**src/rtl/eth_pkg.sv**
```systemverilog
// rtl/eth_pkg.sv - shared constants, state type and helpers for the Ethernet transmit frame path
package eth_pkg;

    localparam logic [7:0]  ETH_PREAMBLE  = 8'h55;
    localparam logic [7:0]  ETH_SFD       = 8'hD5;
    localparam logic [31:0] CRC32_POLY    = 32'h04C1_1DB7;
    localparam logic [31:0] CRC32_INIT    = 32'hFFFF_FFFF;
    localparam logic [31:0] CRC32_RESIDUE = 32'hC704_DD7B;

    localparam int ETH_PRE_LEN = 7;
    localparam int ETH_HDR_LEN = 14;
    localparam int ETH_FCS_LEN = 4;

    typedef enum logic [2:0] {
        IDLE,
        PRE,
        SFD,
        HDR,
        PAY,
        FCS,
        IFG
    } eth_tx_state_t;

    // Header byte idx (0..13) of DST_MAC, SRC_MAC, ETHERTYPE, each sent MSB byte first.
    function automatic logic [7:0] eth_hdr_byte(
        input logic [47:0] dst,
        input logic [47:0] src,
        input logic [15:0] etype,
        input logic [3:0]  idx
    );
        logic [111:0] hdr;
        hdr = {dst, src, etype} << {idx, 3'b000};
        return hdr[111:104];
    endfunction

    function automatic logic [7:0] bitrev8(input logic [7:0] b);
        logic [7:0] r;
        for (int i = 0; i < 8; i++) begin
            r[i] = b[7-i];
        end
        return r;
    endfunction

endpackage

```
**src/rtl/crc32_d8.sv**
```systemverilog
// rtl/crc32_d8.sv - combinational byte-wide CRC-32 next state, MSB-aligned register, LSB-first data
module crc32_d8
    import eth_pkg::*;
(
    input  logic [31:0] crc_in,
    input  logic [7:0]  data,
    output logic [31:0] crc_out
);

    logic [31:0] crc_v;

    // Eight serial steps unrolled; data bit 0 enters first, matching wire order.
    always_comb begin
        crc_v = crc_in;
        for (int i = 0; i < 8; i++) begin
            if (crc_v[31] ^ data[i]) begin
                crc_v = {crc_v[30:0], 1'b0} ^ CRC32_POLY;
            end else begin
                crc_v = {crc_v[30:0], 1'b0};
            end
        end
        crc_out = crc_v;
    end

endmodule

```
**src/rtl/eth_tx_frame.sv**
```systemverilog
// rtl/eth_tx_frame.sv - generates one complete Ethernet frame per start request, one byte per clk125
module eth_tx_frame
    import eth_pkg::*;
#(
    parameter logic [47:0] DST_MAC     = 48'hFFFF_FFFF_FFFF,
    parameter logic [47:0] SRC_MAC     = 48'h0200_0000_0001,
    parameter logic [15:0] ETHERTYPE   = 16'h88B5,
    parameter int          PAYLOAD_LEN = 46,
    parameter int          IFG_BYTES   = 12
) (
    input  logic        clk125,
    input  logic        rst,
    input  logic        start,
    output logic        busy,
    output logic        tx_en,
    output logic        tx_er,
    output logic [7:0]  tx_data,
    output logic [15:0] frame_cnt
);

    if (PAYLOAD_LEN < 46 || PAYLOAD_LEN > 1500) begin : g_bad_payload_len
        $error("eth_tx_frame: PAYLOAD_LEN must be within 46..1500");
    end
    if (IFG_BYTES < 12) begin : g_bad_ifg
        $error("eth_tx_frame: IFG_BYTES must be at least 12");
    end

    localparam logic [10:0] PRE_LAST = 11'(ETH_PRE_LEN - 1);
    localparam logic [10:0] HDR_LAST = 11'(ETH_HDR_LEN - 1);
    localparam logic [10:0] PAY_LAST = 11'(PAYLOAD_LEN - 1);
    localparam logic [10:0] FCS_LAST = 11'(ETH_FCS_LEN - 1);
    // The IDLE cycle that follows IFG is itself the last gap cycle, so held
    // start yields exactly IFG_BYTES idle cycles between frames.
    localparam logic [10:0] IFG_LAST = 11'(IFG_BYTES - 2);

    eth_tx_state_t state_q, state_d;
    logic [10:0]   cnt_q, cnt_d;
    logic [31:0]   crc_q, crc_d;
    logic [15:0]   frame_cnt_q, frame_cnt_d;
    logic          tx_en_q, tx_en_d;
    logic [7:0]    tx_data_q, tx_data_d;
    logic          busy_q, busy_d;

    logic [7:0]    byte_d;
    logic [31:0]   crc_next;
    logic [31:0]   fcs_word;

    crc32_d8 u_crc32_d8 (
        .crc_in  (crc_q),
        .data    (byte_d),
        .crc_out (crc_next)
    );

    assign fcs_word = ~crc_q;

    // Next state and byte counter; the counter restarts at every state change.
    always_comb begin
        state_d = state_q;
        cnt_d   = cnt_q + 11'd1;
        unique case (state_q)
            IDLE: begin
                cnt_d = '0;
                if (start) begin
                    state_d = PRE;
                end
            end
            PRE: begin
                if (cnt_q == PRE_LAST) begin
                    state_d = SFD;
                    cnt_d   = '0;
                end
            end
            SFD: begin
                state_d = HDR;
                cnt_d   = '0;
            end
            HDR: begin
                if (cnt_q == HDR_LAST) begin
                    state_d = PAY;
                    cnt_d   = '0;
                end
            end
            PAY: begin
                if (cnt_q == PAY_LAST) begin
                    state_d = FCS;
                    cnt_d   = '0;
                end
            end
            FCS: begin
                if (cnt_q == FCS_LAST) begin
                    state_d = IFG;
                    cnt_d   = '0;
                end
            end
            IFG: begin
                if (cnt_q == IFG_LAST) begin
                    state_d = IDLE;
                    cnt_d   = '0;
                end
            end
            default: begin
                state_d = IDLE;
                cnt_d   = '0;
            end
        endcase
    end

    // Byte for the state being entered, plus CRC, frame counter and output flags.
    always_comb begin
        byte_d = 8'h00;
        unique case (state_d)
            PRE: byte_d = ETH_PREAMBLE;
            SFD: byte_d = ETH_SFD;
            HDR: byte_d = eth_hdr_byte(DST_MAC, SRC_MAC, ETHERTYPE, cnt_d[3:0]);
            PAY: byte_d = cnt_d[7:0] ^ frame_cnt_q[7:0];
            FCS: begin
                // Complemented register is bit-reversed onto the wire, x^31 term first.
                unique case (cnt_d[1:0])
                    2'd0:    byte_d = bitrev8(fcs_word[31:24]);
                    2'd1:    byte_d = bitrev8(fcs_word[23:16]);
                    2'd2:    byte_d = bitrev8(fcs_word[15:8]);
                    default: byte_d = bitrev8(fcs_word[7:0]);
                endcase
            end
            default: byte_d = 8'h00;
        endcase

        crc_d = crc_q;
        if (state_d == SFD) begin
            crc_d = CRC32_INIT;
        end else if (state_d == HDR || state_d == PAY) begin
            crc_d = crc_next;
        end

        frame_cnt_d = frame_cnt_q;
        if (state_d == FCS && cnt_d == FCS_LAST) begin
            frame_cnt_d = frame_cnt_q + 16'd1;
        end

        tx_en_d   = (state_d == PRE) || (state_d == SFD) || (state_d == HDR) ||
                    (state_d == PAY) || (state_d == FCS);
        tx_data_d = tx_en_d ? byte_d : 8'h00;
        busy_d    = (state_d != IDLE);
    end

    // State, datapath and registered outputs.
    always_ff @(posedge clk125) begin
        if (rst) begin
            state_q     <= IDLE;
            cnt_q       <= '0;
            crc_q       <= CRC32_INIT;
            frame_cnt_q <= '0;
            tx_en_q     <= 1'b0;
            tx_data_q   <= 8'h00;
            busy_q      <= 1'b0;
        end else begin
            state_q     <= state_d;
            cnt_q       <= cnt_d;
            crc_q       <= crc_d;
            frame_cnt_q <= frame_cnt_d;
            tx_en_q     <= tx_en_d;
            tx_data_q   <= tx_data_d;
            busy_q      <= busy_d;
        end
    end

    assign busy      = busy_q;
    assign tx_en     = tx_en_q;
    assign tx_er     = 1'b0;
    assign tx_data   = tx_data_q;
    assign frame_cnt = frame_cnt_q;

endmodule

```
**config.mk**
```make
export PLATFORM = asap7
export DESIGN_NAME = eth_tx_frame
export DESIGN_NICKNAME = d
export VERILOG_FILES = /design/src/rtl/eth_pkg.sv /design/src/rtl/crc32_d8.sv /design/src/rtl/eth_tx_frame.sv
export SDC_FILE = /design/constraint.sdc
export NUM_CORES = 1
export LEC_CHECK = 0
export BUFFER_PORTS_ARGS = -buffer_cell BUFx2_ASAP7_75t_R
export CELL_PAD_IN_SITES_DETAIL_PLACEMENT = 1
export CELL_PAD_IN_SITES_GLOBAL_PLACEMENT = 2
export CORE_MARGIN = 0.75
export CORE_UTILIZATION = 41
export CORNER = WC
export DETAILED_ROUTE_END_ITERATION = 8
export PLACE_DENSITY_LB_ADDON = 0.1
export SYNTH_ARGS = -nofsm -noshare
export SYNTH_HDL_FRONTEND = slang
export SYNTH_SLANG_ARGS = --single-unit
```
**constraint.sdc**
```tcl
# times in ps, capacitances in fF
create_clock -name clk125 -period 1080 [get_ports clk125]
set_input_delay 270 -clock clk125 [delete_from_list [all_inputs] [get_ports clk125]]
set_output_delay 270 -clock clk125 [all_outputs]
set_load 0.5 [all_outputs]
```
==> impl_metrics.yaml, run 1 <==
detailed_routing:
  first_pass_iters: 2
  antenna_left: 0
  routedLengthm2_um: 743
  wl_per_cell_um: 2.35
  route.detailed.drc: 0
  wl_m4_um: 89
  wl_m3_um: 748
  vias_per_cell: 7.11
  drt-total-wl_um: 1620
  drt_iter0_markers: 105
  vias: 4892
logic_synthesis:
  synth_seq_cells: 72
  synth-main-ff-cell: "DFFHQNx1"
  yosysWarnings: 1
  synth.net_count: 574
  syn_area_um2: 72.4
  syn-mean-instance-area_um2: 0.127
  async_flop_share_pct: 0
  netlist_instances: 571
  ys_types: 39
  ys_seq_area_share_pct: 29.0
finish:
  drive_above_1_share_pct: 39.5
  final_area_um2: 77.3
  final_nets: 588
  area_growth_pct: 6.80
  antennaDiodeCount: 0
setup_path:
  critPathLaunchType: "register"
  crit_required_ps: 1154
  rr_worst_depth: 14
  cp-end-kind: "register"
  critPathKind: "reg -> reg"
  crit_path_max_fanout: 12
  arrival_ps: 1043
timing:
  finalSetupViolCount: 0
  setup_tns_ps: 0
  whs_ps: 107
  drv_slew: 0
  worst_slew_margin_rel_pct: 22.6
  rsz0062_at_grt: "no"
  finClkSkew_ps: 7.29
  fmax_mhz: 1030
  hold_viol: 0
  tightest_slew_ps: 248
  period_needed_ps: 969
  period_share_pct: 89.8
floorplanning:
  die_y_um: 14.8
  start_util_pct: 41.2
  coreArea_um2: 176
  io_pins: 30
  chipWidth_um: 14.8
  die_area_um2: 219
  rows: 49
place:
  dp.final_hpwl_um: 1220
  placed_cell_area_um2: 75.2
  gp_congestion: 0.555
  portBuffers: 28
cts:
  hold_buffers: 0
  clockRootBuffer: "BUFx4"
  insertion_delay_ps: 95
  cts_setup_buffers: 0
  numCtsBuffers: 9
  cts_tree: "done"
  ctsResizeCount: 0
  cts_max_path_buffers: 2
  path_clk_slew_ps: 37
  clkSinkCount: 72
  ctsHtreeMaxLevel: 3
flow_run:
  cap_viol_max_count: 0
grt:
  grt_pass1_wl_um: 2470
  grt_use_total_pct: 9.37
  grt_pass1_vias: 4676
  grt_max_degree: 40
  grt_overflow: 0
min_path:
  hold_path.class: "reg -> reg"
  min_path_cells: 2
power_and_ir_drop:
  ir_drop_v: 0.000515
  p_leak_nw: 1060
  p_per_area_nw_per_um2: 1820
run_status:
  status: "completed"
-- power by group --
part | internal [mW] | switching (mW) | total, mW
Combinational | 0.0140 | 0.0115 | 0.0263
Sequential | 0.0624 | 0.000347 | 0.0629
Clock | 0.0278 | 0.0234 | 0.0512
Total | 0.104 | 0.0352 | 0.140
-- registers in the layout (all words and copies together), names as in the netlist --
register   cells
crc_q         32
tx_en          1
tx_data        8
state_q        3
cnt_q         11
busy           1
frame_cnt     16
-- worst paths after layout --
check | startpoint | end | slack, ps
setup / recovery | cnt_q[5] | crc_q[8] | 111
hold / removal | frame_cnt[5] | frame_cnt[5] | 107
setup reg to reg | cnt_q[5] | crc_q[8] | 111
hold reg to reg | frame_cnt[5] | frame_cnt[5] | 107
-- cell type report --
| class | count | area, µm² |
|---|---|---|
| multi-input cells | 415 | 46.6 |
| flip-flops and latches | 72 | 21.0 |
| tie cells | 1 | 0.0437 |
| inverters | 54 | 2.36 |
| repair buffers | 32 | 2.33 |
| clock inverters | 2 | 0.175 |
| fillers | 1109 | 98.4 |
| well taps | 98 | 2.86 |
| clock buffers | 14 | 1.95 |
-- cell usage in the layout (no fill, tap or decap), types with 13 or more instances in the layout --
master / synthesis / routed
OAI21x1: 13 / 13
NOR2x1: 29 / 29
AND2x2: 45 / 45
XNOR2x2: 68 / 68
INVx1: 54 / 54
NAND2x1: 38 / 38
DFFHQNx1: 72 / 72
AND3x1: 22 / 22
BUFx2: 22 / 33
OR3x1: 22 / 22
OA21x2: 24 / 24
XOR2x2: 15 / 15
AO21x1: 45 / 45
-- cells in the mapped netlist (all sizes together), types with 12 or more instances --
library cell | instances | area (µm²)
XNOR2 | 74 | 12.0
DFFHQN | 72 | 21.0
INV | 54 | 2.36
AND2 | 46 | 4.08
AO21 | 45 | 3.94
NAND2 | 39 | 3.47
BUF | 29 | 2.39
NOR2 | 29 | 2.54
AND3 | 24 | 2.13
OA21 | 24 | 2.45
OR3 | 22 | 1.92
XOR2 | 15 | 2.41
OAI21 | 13 | 1.52
OA211 | 12 | 1.40
OR2 | 12 | 1.05
-- per-layer routing --
| layer | vias to the layer above | track usage (%) | part of all wire [%] |
|---|---|---|---|
| M1 | 1938 | - | - |
| M6 | 0 | 0 | 0 |
| M5 | 0 | 2.24 | 2.0 |
| M3 | 185 | 18.1 | 46 |
| M2 | 2741 | 22.8 | 46 |
| M4 | 28 | 2.32 | 5.5 |
| M7 | - | 0 | 0 |
-- cell families after synthesis --
group / after synthesis / synth area share (%)
AOI/OAI and AO/OA: 121 / 18.2
and+or+nand+nor: 205 / 26.3
buffers and inverters: 83 / 6.56
DFF: 72 / 29.0
xor gates and xnor gates: 89 / 19.8
other: 1 / 0.0604
-- stage by stage --
stage	util (%)	power, mW	worst slack, ps	cells
global placement	42.8	0.0918	119	672
detailed placement	42.8	0.0918	115	672
finish	44.0	0.140	111	688
global route	44.0	0.145	88.9	688
CTS	44.0	0.141	120	688
floorplan	-	0.0893	186	571
-- critical path, stage by stage (launching register included) --
cell and delay, ps:
DFFHQNx1 136, AND2x4 56, AND5x1 68, AO221x2 67, AND2x2 52, NAND2x1 60
AND4x1 51, AO22x2 52, OR5x1 72, OA211x2 79, XNOR2x1 51, XNOR2x2 81
XOR2x2 58, OR4x1 25, AND3x1 36
No activity file was read; power rests on OpenSTA's default activity.
==> run 2, diff against run 1 <==
==> constraint.sdc (replaced) <==
# times in ps, capacitances in fF
create_clock -name clk125 -period 1030 [get_ports clk125]
set_input_delay 257.5 -clock clk125 [delete_from_list [all_inputs] [get_ports clk125]]
set_output_delay 257.5 -clock clk125 [all_outputs]
set_load 0.5 [all_outputs]
==> impl_metrics.yaml, run 2 (synthesis gave the netlist of run 1 again) <==
run_status:
  status: "completed"
finish:
  largest_register: "crc_q"
  drive_above_1_share_pct: 39.8
  final_nets: 591
  final_cell_mix: "72 x DFFHQNx1, 68 x XNOR2x2, 54 x INVx1, 45 x AND2x2, 45 x AO21x1"
  multi_input_area_um2: 46.6
  final_area_um2: 78.1
  antennaDiodeCount: 0
  largest_register_ffs: 32
  area_growth_pct: 7.87
  seqCellArea_um2: 21.0
  fillers: 1128
  layout_commonest_cell: "DFFHQNx1"
power_and_ir_drop:
  p_per_area_nw_per_um2: 1930
  power_mw: 0.151
  p_leak_nw: 1070
  ir_drop_v: 0.000655
setup_path:
  arrival_ps: 1032
  r2r_end: "crc_q[8]"
  crit_required_ps: 1105
  critPathLaunchType: "register"
  rr_worst_depth: 14
  r2r_slack_ps: 73
  r2r-start: "state_q[2]"
  cp-end-kind: "register"
  critPathKind: "reg -> reg"
  crit_path_max_fanout: 11
floorplanning:
  rows: 49
  io_pins: 30
  die_area_um2: 219
  chipWidth_um: 14.8
  coreArea_um2: 176
  die_y_um: 14.8
  start_util_pct: 41.2
detailed_routing:
  top_layer_used: "M5"
  route.detailed.drc: 0
  vias_per_cell: 7.15
  drt_iter0_markers: 158
  vias: 4939
  wl_m4_um: 84
  first_pass_iters: 4
  drt-total-wl_um: 1650
  wl_m3_um: 786
  routedLengthm2_um: 745
  antenna_left: 0
  wl_per_cell_um: 2.38
place:
  dp.final_hpwl_um: 1260
  portBuffers: 28
  placed_cell_area_um2: 75.4
  gp_congestion: 0.556
cts:
  ctsHtreeMaxLevel: 3
  numCtsBuffers: 9
  ctsResizeCount: 0
  cts_setup_buffers: 0
  path_clk_slew_ps: 41
  insertion_delay_ps: 96
  hold_buffers: 0
  clkSinkCount: 72
  clockRootBuffer: "BUFx4"
  cts_tree: "done"
  cts_max_path_buffers: 2
grt:
  grt_use_total_pct: 9.52
  grt_pass1_vias: 4701
  grt_pass1_wl_um: 2520
  grt_overflow: 0
  grt_max_degree: 40
timing:
  finalSetupViolCount: 0
  finClkSkew_ps: 6.75
  worst_slew_margin_rel_pct: 19.8
  period_share_pct: 92.9
  hold_viol: 0
  rsz0062_at_grt: "no"
  whs_ps: 101
  fmax_mhz: 1050
  setup_tns_ps: 0
  drv_slew: 0
  period_needed_ps: 957
  tightest_slew_ps: 257
min_path:
  hold_path_end: "frame_cnt[15]"
  hold_start: "frame_cnt[14]"
  min_path_cells: 2
  hold_path.class: "reg -> reg"
flow_run:
  cap_viol_max_count: 0
==> run 2: changes by cell type in the layout (fill, tap and decap cells not counted), sizes merged <==
cell / previous run / this run
INV: 56 / 57
CKINVDC: 0 / 2
==> run 2: area by class of cell <==
type                       instances  area share (%)
multi-input combinational        415            59.7
sequential                        72            26.9
tap                               98            3.66
timing repair buffer              35            3.27
inverter                          54            3.02
clock buffer                      11            2.30
clock inverter                     5            1.14
tie                                1          0.0560
==> run 2: critical path, cell delays in order, from the launching register on <==
cell	delay [ps]
DFFHQNx1	112
INVx1	81
OR3x1	52
AO21x1	59
AND2x2	63
NAND2x1	53
BUFx2	54
AO32x1	54
OR5x1	73
OA211x2	78
XNOR2x1	50
XNOR2x2	80
XOR2x2	58
OR4x1	25
AND3x1	38
==> run 2: power breakdown <==
group / internal (mW) / total, mW / switching [mW]
registers: 0.0653 / 0.0659 / 0.000347
clock network: 0.0299 / 0.0572 / 0.0273
logic: 0.0148 / 0.0276 / 0.0121
total: 0.110 / 0.151 / 0.0397
==> run 2: per-layer routing <==
layer	track usage, %	vias up
M4	1.87	30
M5	2.34	0
M3	18.9	162
M7	0	-
M6	0	0
M1	-	1944
M2	23.0	2803
==> run 2: worst max-delay path by stage <==
stage	from	end	slack (ps)	cells past startpoint
3_5_place_dp	start	crc_q[8]	72	13
2_1_floorplan	start	frame_cnt[13]	148	13
3_3_place_gp	start	crc_q[8]	72	13
6_report	state_q[2]	crc_q[8]	73	14
5_1_grt	state_q[2]	crc_q[8]	47	14
4_1_cts	cnt_q[8]	crc_q[8]	82	14
==> run 2: metrics by stage <==
stage | setup WS, ps | cells | util [%]
2_1_floorplan | 148 | 571 | -
3_3_place_gp | 72.3 | 675 | 42.9
5_1_grt | 47.3 | 691 | 44.5
6_report | 73.1 | 691 | 44.5
4_1_cts | 81.6 | 691 | 44.5
3_5_place_dp | 71.7 | 675 | 42.9
==> run 3, diff against run 2 <==
==> constraint.sdc (replaced) <==
# times in ps, capacitances in fF
create_clock -name clk125 -period 1030 [get_ports clk125]
set_input_delay 154.5 -clock clk125 [delete_from_list [all_inputs] [get_ports clk125]]
set_output_delay 154.5 -clock clk125 [all_outputs]
set_load 0.5 [all_outputs]
==> impl_metrics.yaml, run 3 (synthesis gave the netlist of run 1 again) <==
place:
  dp.final_hpwl_um: 1260
  portBuffers: 28
  gp_congestion: 0.561
  placed_cell_area_um2: 75.4
min_path:
  min_path_cells: 2
  hold_path_end: "cnt_q[1]"
  hold_start: "rst"
  hold_path.class: "in -> reg"
setup_path:
  crit_top_cell: "OR3x1"
  max_stage_delay_ps: 118
  slowest_stage: "DFFHQNx1"
  rr_worst_depth: 15
  worstSetupStartpoint: "cnt_q[1]"
  critPathKind: "reg -> reg"
  r2r_end: "frame_cnt[13]"
  path_buf_inv: 2
  arrival_ps: 1039
  cp-end-kind: "register"
  critPathLaunchType: "register"
  crit_chain: "BUFx2 > OR5x1 > OR4x1 > XOR2x2 > OR3x1 > INVx1 > AND5x1 > OA21x2 > NAND2x1 > OR3x1 > OR3x1 > OR4x1 > OR3x1 > NAND2x1 > AND3x2"
  crit_family: "simple AND/OR/NAND/NOR gates"
  crit_required_ps: 1105
  r2r-start: "cnt_q[1]"
  crit_path_max_fanout: 12
  r2r_slack_ps: 66
floorplanning:
  chipWidth_um: 14.8
  io_pins: 30
  start_util_pct: 41.2
  coreArea_um2: 176
  die_y_um: 14.8
  die_area_um2: 219
  rows: 49
detailed_routing:
  first_pass_iters: 4
  antenna_left: 0
  wl_per_cell_um: 2.38
  vias_per_cell: 7.11
  wl_m3_um: 784
  wl_m4_um: 95
  vias: 4905
  routedLengthm2_um: 733
  drt-total-wl_um: 1640
  top_layer_used: "M5"
  route.detailed.drc: 0
  drt_iter0_markers: 105
power_and_ir_drop:
  seq_power_share_pct: 44.6
  ir_drop_v: 0.000671
  netSwitchingFraction_pct: 26.1
  combPwrFrac_pct: 18.8
  switchingPower_mw: 0.0385
  p_int_mw: 0.108
  p_leak_nw: 1060
  p_per_area_nw_per_um2: 1910
  clkPwrFrac_pct: 36.6
timing:
  whs_ps: 100
  setup_tns_ps: 0
  finClkSkew_ps: 6.98
  period_needed_ps: 964
  rsz0062_at_grt: "no"
  worst_slew_margin_rel_pct: 19.4
  fmax_mhz: 1040
  period_share_pct: 93.6
  tightest_slew_ps: 258
  drv_slew: 0
  finalSetupViolCount: 0
  hold_viol: 0
cts:
  cts_max_path_buffers: 2
  insertion_delay_ps: 95
  hold_buffers: 0
  cts_tree: "done"
  ctsHtreeMaxLevel: 3
  numCtsBuffers: 9
  cts_setup_buffers: 0
  clkSinkCount: 72
  path_clk_slew_ps: 39
  clockRootBuffer: "BUFx4"
  ctsResizeCount: 0
finish:
  final_nets: 590
  largest_register_ffs: 32
  area_growth_pct: 7.01
  final_cell_mix: "72 x DFFHQNx1, 68 x XNOR2x2, 54 x INVx1, 45 x AND2x2, 45 x AO21x1"
  largest_register: "crc_q"
  drive_above_1_share_pct: 39.7
  final_area_um2: 77.5
  antennaDiodeCount: 0
  layout_commonest_cell: "DFFHQNx1"
grt:
  grt_overflow: 0
  grt_use_total_pct: 9.58
  grt_max_degree: 40
  grt_pass1_wl_um: 2540
  grt_pass1_vias: 4745
run_status:
  status: "completed"
flow_run:
  cap_viol_max_count: 0
run 3: cell count changes in the layout (fill, tap and decap cells not counted):
cell,change
BUFx2,-1
BUFx10,+2
CKINVDCx5p33,-2
BUFx24,-1
INVx6,+1
run 3: area by class of cell:
type | count | area (µm²)
repair buffers | 34 | 2.48
clock inverters | 4 | 0.365
well taps | 98 | 2.86
tie cells | 1 | 0.0437
multi-input cells | 415 | 46.6
inverters | 54 | 2.36
fillers | 1111 | 98.3
clock buffers | 12 | 1.76
flip-flops and latches | 72 | 21.0
run 3: power by group through the flow:
stage                     clock [mW]  sequential [mW]  combinational, mW
after floorplan                    0           0.0685             0.0251
after global placement             0           0.0686             0.0279
after detailed placement           0           0.0686             0.0277
after CTS                     0.0549           0.0659             0.0279
after global routing          0.0568           0.0658             0.0288
final                         0.0541           0.0659             0.0277
run 3: how the worst max path moves through the flow:
stage               cells past startpoint             to  slack [ps]
floorplan                              16  frame_cnt[13]         164
global placement                       15  frame_cnt[13]          77
detailed placement                     15  frame_cnt[13]          75
CTS                                    15  frame_cnt[13]          72
global route                           15  frame_cnt[13]          43
finish                                 15  frame_cnt[13]          66
run 3: per-layer routing:
layer	vias up	GRT usage [%]
M1	1944	-
M2	2767	23.2
M3	163	18.8
M4	31	1.98
M5	0	2.43
M6	0	0
M7	-	0
run 3: through the flow:
step	cells	power (mW)	setup slack [ps]	util (%)
floorplan	571	0.0936	164	-
global placement	674	0.0965	77.2	42.9
detailed placement	674	0.0963	75.0	42.9
CTS	690	0.149	71.7	44.1
global route	690	0.151	42.5	44.1
finish	690	0.148	66.0	44.1
